--- src/rtl/hazard_ctrl_if.sv ---
// Pipeline hazard control bundle: ID/EX/MEM hazard inputs, stage-register controls and
// performance counters.
interface hazard_ctrl_if #(
    parameter int unsigned CNT_W = 16
);
    logic [4:0]       id_rs;
    logic [4:0]       id_rt;
    logic             id_uses_rs;
    logic             id_uses_rt;
    logic             id_jump;
    logic             ex_mem_read;
    logic [4:0]       ex_rt;
    logic             ex_branch_taken;
    logic             mem_busy;
    logic             cnt_clr;
    logic             pc_write;
    logic [1:0]       if_id_option;
    logic [1:0]       id_ex_option;
    logic             ex_mem_hold;
    logic [1:0]       state;
    logic [CNT_W-1:0] stall_cnt;
    logic [CNT_W-1:0] flush_cnt;

    modport master (
        output id_rs, id_rt, id_uses_rs, id_uses_rt, id_jump, ex_mem_read, ex_rt,
               ex_branch_taken, mem_busy, cnt_clr,
        input  pc_write, if_id_option, id_ex_option, ex_mem_hold, state, stall_cnt, flush_cnt
    );

    modport slave (
        input  id_rs, id_rt, id_uses_rs, id_uses_rt, id_jump, ex_mem_read, ex_rt,
               ex_branch_taken, mem_busy, cnt_clr,
        output pc_write, if_id_option, id_ex_option, ex_mem_hold, state, stall_cnt, flush_cnt
    );
endinterface

--- src/rtl/hazard_ctrl.sv ---
// Pipeline hazard controller: load-use stall, branch/jump flush, memory-wait freeze,
// with saturating stall/flush counters.
module hazard_ctrl #(
    parameter int unsigned CNT_W = 16
) (
    input logic          clk,
    input logic          reset,
    hazard_ctrl_if.slave bus
);
    typedef enum logic [1:0] {
        StRun     = 2'b00,
        StLuStall = 2'b01,
        StMemWait = 2'b10
    } state_e;

    localparam logic [1:0] OptUpdate = 2'b00;
    localparam logic [1:0] OptFlush  = 2'b01;
    localparam logic [1:0] OptHold   = 2'b10;
    localparam logic [CNT_W-1:0] CntOne = {{(CNT_W-1){1'b0}}, 1'b1};

    state_e           state_q, state_d;
    logic [CNT_W-1:0] stall_cnt_q, stall_cnt_d;
    logic [CNT_W-1:0] flush_cnt_q, flush_cnt_d;
    logic             lu, lu_en, stall_inc, flush_inc;
    logic             pc_write;
    logic [1:0]       if_id_option, id_ex_option;
    logic             ex_mem_hold;

    always_comb begin
        lu = bus.ex_mem_read && (bus.ex_rt != 5'd0) &&
             ((bus.id_uses_rs && (bus.ex_rt == bus.id_rs)) ||
              (bus.id_uses_rt && (bus.ex_rt == bus.id_rt)));
        // In LU_STALL the load has already moved to MEM, so the match is stale.
        lu_en = (state_q == StRun) || (state_q == StMemWait);

        pc_write     = 1'b1;
        if_id_option = OptUpdate;
        id_ex_option = OptUpdate;
        ex_mem_hold  = 1'b0;
        state_d      = StRun;
        stall_inc    = 1'b0;
        flush_inc    = 1'b0;

        if (bus.mem_busy) begin
            pc_write     = 1'b0;
            if_id_option = OptHold;
            id_ex_option = OptHold;
            ex_mem_hold  = 1'b1;
            state_d      = StMemWait;
            stall_inc    = 1'b1;
        end else if (bus.ex_branch_taken) begin
            if_id_option = OptFlush;
            id_ex_option = OptFlush;
            flush_inc    = 1'b1;
        end else if (lu && lu_en) begin
            pc_write     = 1'b0;
            if_id_option = OptHold;
            id_ex_option = OptFlush;
            state_d      = StLuStall;
            stall_inc    = 1'b1;
        end else if (bus.id_jump) begin
            if_id_option = OptFlush;
            flush_inc    = 1'b1;
        end

        // Encoding 11 is illegal; force a clean return to RUN.
        if (!(state_q inside {StRun, StLuStall, StMemWait})) begin
            state_d = StRun;
        end

        if (!reset) begin
            pc_write     = 1'b0;
            if_id_option = OptFlush;
            id_ex_option = OptFlush;
            ex_mem_hold  = 1'b0;
        end

        stall_cnt_d = stall_cnt_q;
        if (stall_inc && (stall_cnt_q != {CNT_W{1'b1}})) begin
            stall_cnt_d = stall_cnt_q + CntOne;
        end
        flush_cnt_d = flush_cnt_q;
        if (flush_inc && (flush_cnt_q != {CNT_W{1'b1}})) begin
            flush_cnt_d = flush_cnt_q + CntOne;
        end
        if (bus.cnt_clr) begin
            stall_cnt_d = '0;
            flush_cnt_d = '0;
        end
    end

    always_ff @(posedge clk) begin
        if (!reset) begin
            state_q     <= StRun;
            stall_cnt_q <= '0;
            flush_cnt_q <= '0;
        end else begin
            state_q     <= state_d;
            stall_cnt_q <= stall_cnt_d;
            flush_cnt_q <= flush_cnt_d;
        end
    end

    assign bus.pc_write     = pc_write;
    assign bus.if_id_option = if_id_option;
    assign bus.id_ex_option = id_ex_option;
    assign bus.ex_mem_hold  = ex_mem_hold;
    assign bus.state        = state_q;
    assign bus.stall_cnt    = stall_cnt_q;
    assign bus.flush_cnt    = flush_cnt_q;
endmodule
--- src/flat_wrapper.sv ---
// flat-port wrapper written by rule: the top's interface ports become plain ports
module hazard_ctrl_flat 
#(
    parameter int unsigned CNT_W = 16
)
  (clk, reset, bus_id_rs, bus_id_rt, bus_id_uses_rs, bus_id_uses_rt, bus_id_jump, bus_ex_mem_read, bus_ex_rt, bus_ex_branch_taken, bus_mem_busy, bus_cnt_clr, bus_pc_write, bus_if_id_option, bus_id_ex_option, bus_ex_mem_hold, bus_state, bus_stall_cnt, bus_flush_cnt);
  hazard_ctrl_if #(.CNT_W(CNT_W)) bus_i ();
  input logic clk;
  input logic reset;
  input wire logic [$bits(bus_i.id_rs)-1:0] bus_id_rs;
  input wire logic [$bits(bus_i.id_rt)-1:0] bus_id_rt;
  input wire logic [$bits(bus_i.id_uses_rs)-1:0] bus_id_uses_rs;
  input wire logic [$bits(bus_i.id_uses_rt)-1:0] bus_id_uses_rt;
  input wire logic [$bits(bus_i.id_jump)-1:0] bus_id_jump;
  input wire logic [$bits(bus_i.ex_mem_read)-1:0] bus_ex_mem_read;
  input wire logic [$bits(bus_i.ex_rt)-1:0] bus_ex_rt;
  input wire logic [$bits(bus_i.ex_branch_taken)-1:0] bus_ex_branch_taken;
  input wire logic [$bits(bus_i.mem_busy)-1:0] bus_mem_busy;
  input wire logic [$bits(bus_i.cnt_clr)-1:0] bus_cnt_clr;
  output wire logic [$bits(bus_i.pc_write)-1:0] bus_pc_write;
  output wire logic [$bits(bus_i.if_id_option)-1:0] bus_if_id_option;
  output wire logic [$bits(bus_i.id_ex_option)-1:0] bus_id_ex_option;
  output wire logic [$bits(bus_i.ex_mem_hold)-1:0] bus_ex_mem_hold;
  output wire logic [$bits(bus_i.state)-1:0] bus_state;
  output wire logic [$bits(bus_i.stall_cnt)-1:0] bus_stall_cnt;
  output wire logic [$bits(bus_i.flush_cnt)-1:0] bus_flush_cnt;
  assign bus_i.id_rs = bus_id_rs;
  assign bus_i.id_rt = bus_id_rt;
  assign bus_i.id_uses_rs = bus_id_uses_rs;
  assign bus_i.id_uses_rt = bus_id_uses_rt;
  assign bus_i.id_jump = bus_id_jump;
  assign bus_i.ex_mem_read = bus_ex_mem_read;
  assign bus_i.ex_rt = bus_ex_rt;
  assign bus_i.ex_branch_taken = bus_ex_branch_taken;
  assign bus_i.mem_busy = bus_mem_busy;
  assign bus_i.cnt_clr = bus_cnt_clr;
  assign bus_pc_write = bus_i.pc_write;
  assign bus_if_id_option = bus_i.if_id_option;
  assign bus_id_ex_option = bus_i.id_ex_option;
  assign bus_ex_mem_hold = bus_i.ex_mem_hold;
  assign bus_state = bus_i.state;
  assign bus_stall_cnt = bus_i.stall_cnt;
  assign bus_flush_cnt = bus_i.flush_cnt;
  hazard_ctrl #(.CNT_W(CNT_W)) u_core (.clk(clk), .reset(reset), .bus(bus_i));
endmodule
--- config.mk ---
export PLATFORM = asap7
export DESIGN_NAME = hazard_ctrl_flat
export DESIGN_NICKNAME = d
export VERILOG_FILES = /design/src/rtl/hazard_ctrl_if.sv /design/src/rtl/hazard_ctrl.sv /design/src/flat_wrapper.sv
export SDC_FILE = /design/constraint.sdc
export NUM_CORES = 1
export LEC_CHECK = 0
export BUFFER_PORTS_ARGS = -buffer_cell BUFx2_ASAP7_75t_R
export CAP_MARGIN = 30
export CORE_ASPECT_RATIO = 1.4
export CORE_UTILIZATION = 57
export CORNER = TC
export CTS_CLUSTER_DIAMETER = 10
export CTS_CLUSTER_SIZE = 12
export DETAILED_ROUTE_END_ITERATION = 16
export HOLD_SLACK_MARGIN = 3.0
export PLACE_DENSITY = 0.85
export SLEW_MARGIN = 20
export SYNTH_ARGS = -nofsm -noshare
export SYNTH_HDL_FRONTEND = slang
export SYNTH_SLANG_ARGS = --single-unit
--- constraint.sdc ---
# times in ps, capacitances in fF
create_clock -name clk -period 590 [get_ports clk]
set_input_delay 88.5 -clock clk [delete_from_list [all_inputs] [get_ports clk]]
set_output_delay 88.5 -clock clk [all_outputs]
set_load 10 [all_outputs]
==> flow_metrics.tcl, run 1 <==
set metrics [dict create \
    status "finished clean" \
    r2r_slack_ps 195 \
    worstSkewPairLatency_ps 51 \
    io_pins 64 \
    hold_end "u_core.bus.flush_cnt[15]" \
    synth_top_area_cell "DFFHQNx1" \
    diodes 0 \
    mappedNetlistNets 247 \
    initial_core_util_pct 58.9 \
    slew_headroom_pct 62.3 \
    core_sq_um 47.2 \
    postCtsHoldBufs 0 \
    power_mw 0.130 \
    period_needed_ps 437 \
    grt_max_degree 22 \
    num_rows 30 \
    worstHoldStart "u_core.bus.flush_cnt[15]" \
    drive_gt1_share_pct 43.7 \
    postCtsSetupBuffers 0 \
    finClkSkew_ps 5.01 \
    dr.pass1.iters 2 \
    wl_m2_um 169 \
    arrival_ps 348 \
    dp_hpwl_um 432 \
    timing.rr.end "u_core.bus.flush_cnt[0]" \
    place_ws_ps 154 \
    wl_m3_um 281 \
    synth.area.top_cells "DFFHQNx1 36%, INVx1 6.6%, XNOR2x2 6.3%" \
    htree_levels 2 \
    synth_cell_types 31 \
    hp-class "reg2reg" \
    clockBufferDepth 2 \
    place_inst 336 \
    postSynthAreaPerCell_sq_um 0.125 \
    wl_per_cell_um 1.57 \
    path_class "in2out" \
    slew_viol_final 0 \
    tritoncts "built" \
    synth_compound_area_share_pct 21.9 \
    async_reset_ff_share_pct 0 \
    grt.total_usage_pct 8.32 \
    synth-xor-area-share_pct 6.34 \
    synth_area_sq_um 27.8 \
    instances_no_fill 344 \
    gp_congestion 0.511 \
    worst_slack_ps 153 \
    placed_cell_area_sq_um 33.2 \
    final_area_sq_um 34.0 \
    synth_top_area_share_pct 35.6 \
    fill_cells 278 \
    ys_warn_count 1 \
    remaining_drc_errors 0 \
    grt_pass1_vias 2175 \
    setup_tns_ps 0 \
    final_cell_mix "69 x BUFx2, 42 x INVx1, 34 x DFFHQNx1" \
    drtIter0Drc 38 \
    setup_viol 0 \
    max_freq_ghz 2.29 \
    die-width_um 7.91 \
    end_kind "primary output" \
    synth_ff_type "DFFHQNx1" \
    path_clk_slew_ps 29 \
    powerDensity_mw_per_mm2 3830 \
    ant_nets 0 \
    yosys.area_share.simple_pct 26.1 \
    final_util_pct 72.0 \
    dieHeight_um 10.3 \
    cts-resized-gates 0 \
    clock_sinks 34 \
    critPathMaxFanout 9 \
    r2r-start "u_core.bus.flush_cnt[0]" \
    dieArea_sq_um 81.2 \
    seq_area_frac_synth_pct 35.6 \
    hold_viol_final 0 \
    peakVddDrop_mv 3.33 \
    fin_nets 307 \
    synthesis.instances 223 \
    worstMarginPinSlew_ps 121 \
    cp.required_ps 501 \
    synth_comb_area_leader "simple AND/OR/NAND/NOR gates" \
    critPathLaunchType "input port" \
    yosys.area_share.adder_pct 0 \
    io_buffers 63 \
    maxCapViolCount 0 \
    m4_length_um 49 \
    holdPathStages 1 \
    final_common_cell "BUFx2" \
    drt_wl_total_um 539 \
    grt.overflow.total 0 \
    ff2ff_path_depth 7 \
    rsz0062_at_grt "no" \
    grt_pass1_wl_um 885 \
    hold-worst-slack_ps 60.1 \
    p_leak_nw 30.6 \
    vias 2136 \
    vias_per_cell 6.21 \
    finalCritPeriodShare_pct 74.0 \
    root_buffer "BUFx2" \
    ys_ff_latch 34 \
    cts_inserted_buffers 5 \
    syn2layout_area_growth_pct 22.2 \
]
## layout make-up
cell class              instances  area, sq um  share of cell area (%)
inverters                      42         1.84                    5.40
well taps                      60         1.75                    5.15
repair buffers                 63         4.59                    13.5
clock buffers                   8        0.758                    2.23
flip-flops and latches         34         9.91                    29.2
multi-input cells             137         15.1                    44.6
## per-layer routing
layer | part of all wire [%] | global-route usage [%] | vias up
M1 | - | - | 872
M7 | 0 | 0 | -
M3 | 52 | 17.7 | 113
M6 | 0 | 0 | 0
M5 | 6.9 | 4.09 | 0
M2 | 31 | 15.0 | 1106
M4 | 9.1 | 3.61 | 45
## Yosys cell counts, types with 3 or more instances
cell / count
INVx1: 42
DFFHQNx1: 34
NOR2x1: 14
AO21x1: 13
OA211x2: 13
AND2x2: 11
OR3x1: 11
XNOR2x2: 11
AND3x1: 9
OA21x2: 9
BUFx2: 8
AOI211x1: 6
NAND2x1: 5
OAI21x1: 5
OR2x2: 5
OR5x1: 4
AND4x1: 3
OR4x1: 3
## where the power goes
| group | switching, mW | internal [mW] | total [mW] | leakage (nW) |
|---|---|---|---|---|
| registers | 0.000428 | 0.0680 | 0.0685 | 7.45 |
| logic | 0.0114 | 0.00753 | 0.0190 | 22.3 |
| clock network | 0.0222 | 0.0204 | 0.0426 | 0.853 |
## critical path, stage by stage
cell and delay [ps]:
BUFx2 19, XNOR2x2 29, AND2x2 18, AND5x1 44, OA211x2 47, NOR2x1 34, AND2x2 30, BUFx2 35
## worst max path at each step
stage,startpoint,endpoint,slack [ps],depth (start not counted)
after floorplan,bus_id_rs[3],bus_if_id_option[0],188,7
after global placement,bus_ex_rt[2],bus_pc_write,155,8
after detailed placement,bus_ex_rt[2],bus_pc_write,154,8
after CTS,bus_ex_rt[2],bus_pc_write,153,8
after global routing,bus_ex_rt[2],bus_if_id_option[1],147,8
final,bus_ex_rt[3],bus_pc_write,153,8
## registers in the layout (all words and copies together) (netlist names)
signal and count:
u_core.bus.state 2, u_core.bus.flush_cnt 16, u_core.bus.stall_cnt 16
## logic make-up (layout without fill, tap and decap cells)
| kind of cell | Yosys count | after routing |
|---|---|---|
| AO/OA/AOI/OAI | 52 | 52 |
| AND/OR/NAND/NOR | 74 | 74 |
| buffers and inverters | 52 | 113 |
| flip-flops | 34 | 34 |
| XOR/XNOR | 11 | 11 |
Power figures use the tool's default switching activity.
==> run 2: changes to the inputs <==
- CORE_UTILIZATION: 57 -> 53
- PLACE_DENSITY: 0.85 -> 0.8
- clock period: 590 -> 450 ps (I/O delays scaled with it)
==> run 2 against run 1 <==
Worst setup slack got worse by 100 ps. Final cell count rose by 0.29%. Highest routed layer unchanged. Power rose by 23%. Clock power rose by 6.3%. Core utilization fell by 5.1 points. Largest cell class unchanged. Critical path depth did not move. First-iteration DRC count rose by 16%. Clock skew fell by 1.0 ps. Sequential share of layout area rose by 0.13 points. Combinational power rose by 31%. Non-clock buffer count did not move.
==> flow_metrics.tcl, run 2 (synthesis results as in run 1) <==
set metrics [dict create \
    status "finished clean" \
    final_common_cell "BUFx2" \
    clock_sinks 34 \
    dp_hpwl_um 429 \
    r2r_slack_ps 56 \
    initial_core_util_pct 55.0 \
    grt_pass1_wl_um 873 \
    setup_tns_ps 0 \
    htree_levels 2 \
    p_leak_nw 30.3 \
    diodes 0 \
    switchingPower_mw 0.0444 \
    cts-resized-gates 0 \
    p_int_mw 0.115 \
    dieArea_sq_um 85.9 \
    cp-startpoint "bus_ex_rt[3]" \
    core_sq_um 50.6 \
    maxCapViolCount 0 \
    worstSkewPairLatency_ps 50 \
    peakVddDrop_mv 1.16 \
    wl_m2_um 175 \
    max_freq_ghz 2.52 \
    p_comb_share_pct 15.5 \
    root_buffer "BUFx2" \
    grt_pass1_vias 2122 \
    hp-class "in2reg" \
    arrival_ps 329 \
    rsz0062_at_grt "no" \
    slowest_stage "OA211x2" \
    remaining_drc_errors 0 \
    switching_share_pct 27.8 \
    p_seq_share_pct 56.1 \
    cp.required_ps 383 \
    critPathCapture "bus_pc_write" \
    finalCritPeriodShare_pct 88.1 \
    worstMarginPinSlew_ps 122 \
    path_clk_slew_ps 30 \
    path_cells "BUFx2, XNOR2x2, AND2x2, AND5x1, OA211x2, NOR2x1, AND2x2, BUFx2" \
    io_buffers 63 \
    dr.pass1.iters 3 \
    vias 2077 \
    wl_per_cell_um 1.52 \
    worst_path_largest_cell_delay_ps 48 \
    period_needed_ps 396 \
    cts_inserted_buffers 5 \
    grt.overflow.total 0 \
    drive_gt1_share_pct 43.5 \
    gp_congestion 0.524 \
    powerDensity_mw_per_mm2 4720 \
    dieHeight_um 10.6 \
    syn2layout_area_growth_pct 21.6 \
    die-width_um 8.12 \
    final_cell_mix "68 x BUFx2, 42 x INVx1, 34 x DFFHQNx1" \
    critPathMaxFanout 9 \
    slew_headroom_pct 62.0 \
    p_clk_share_pct 28.3 \
    postCtsSetupBuffers 0 \
    clockBufferDepth 2 \
    grt.total_usage_pct 7.85 \
    power_mw 0.160 \
    hold_viol_final 0 \
    postCtsHoldBufs 0 \
    drt_wl_total_um 526 \
    place_ws_ps 54.0 \
    timing.rr.end "u_core.bus.flush_cnt[0]" \
    r2r-start "u_core.bus.flush_cnt[0]" \
    worst_slack_ps 53.5 \
    path_class "in2out" \
    finClkSkew_ps 4.01 \
    io_pins 64 \
    grt_max_degree 22 \
    m4_length_um 46 \
    ant_nets 0 \
    num_rows 31 \
    tritoncts "built" \
    final_area_sq_um 33.9 \
    fin_nets 307 \
    placed_cell_area_sq_um 33.3 \
    setup_viol 0 \
    vias_per_cell 6.02 \
    ff2ff_path_depth 7 \
    wl_m3_um 256 \
    drtIter0Drc 44 \
    end_kind "primary output" \
    critPathLaunchType "input port" \
    slew_viol_final 0 \
]
==> run 2: metal layers <==
layer	share of wire [%]	vias to the layer above	GRT usage, %
M1	-	870	-
M2	33	1035	14.4
M3	49	124	16.2
M4	8.7	48	3.07
M5	8.9	0	4.83
M6	0	0	0
M7	0	-	0
==> run 2: cell type report <==
| cell class | instances | area [sq um] |
|---|---|---|
| inverters | 42 | 1.84 |
| multi-input cells | 137 | 15.1 |
| well taps | 62 | 1.81 |
| repair buffers | 63 | 4.59 |
| clock inverters | 1 | 0.0729 |
| clock buffers | 6 | 0.481 |
| flip-flops and latches | 34 | 9.91 |
| fillers | 311 | 16.8 |
==> run 2: power by group through the flow <==
stage,logic [mW],registers (mW),clock network (mW)
final,0.0249,0.0897,0.0453
after detailed placement,0.0249,0.0937,0
after CTS,0.0250,0.0897,0.0461
after floorplan,0.0197,0.0936,0
after global routing,0.0259,0.0897,0.0487
after global placement,0.0248,0.0937,0
==> run 2: how the worst min path moves through the flow <==
| stage | start | to | slack (ps) | cells after the start |
|---|---|---|---|---|
| finish | reset | u_core.bus.state[0] | 42 | 2 |
| global route | reset | u_core.bus.state[0] | 40 | 2 |
| CTS | reset | u_core.bus.state[0] | 41 | 2 |
| detailed placement | u_core.bus.flush_cnt[15] | u_core.bus.flush_cnt[15] | 61 | 1 |
| global placement | u_core.bus.flush_cnt[15] | u_core.bus.flush_cnt[15] | 61 | 1 |
| floorplan | u_core.bus.flush_cnt[15] | u_core.bus.flush_cnt[15] | 58 | 1 |
==> run 2: critical path: cells and delay by family <==
kind            cells  cell delay, ps
compound gates      1              48
xor+xnor            1              29
buf+inv             2              54
simple gates        4             127
==> run 2: per-stage QoR <==
step / std cells / hold WS [ps] / util [%]
2_1_floorplan: 223 / 58.3 / -
3_3_place_gp: 338 / 60.6 / 65.8
3_5_place_dp: 338 / 61.2 / 65.8
4_1_cts: 345 / 40.7 / 66.9
5_1_grt: 345 / 40.0 / 66.9
6_report: 345 / 42.5 / 66.9
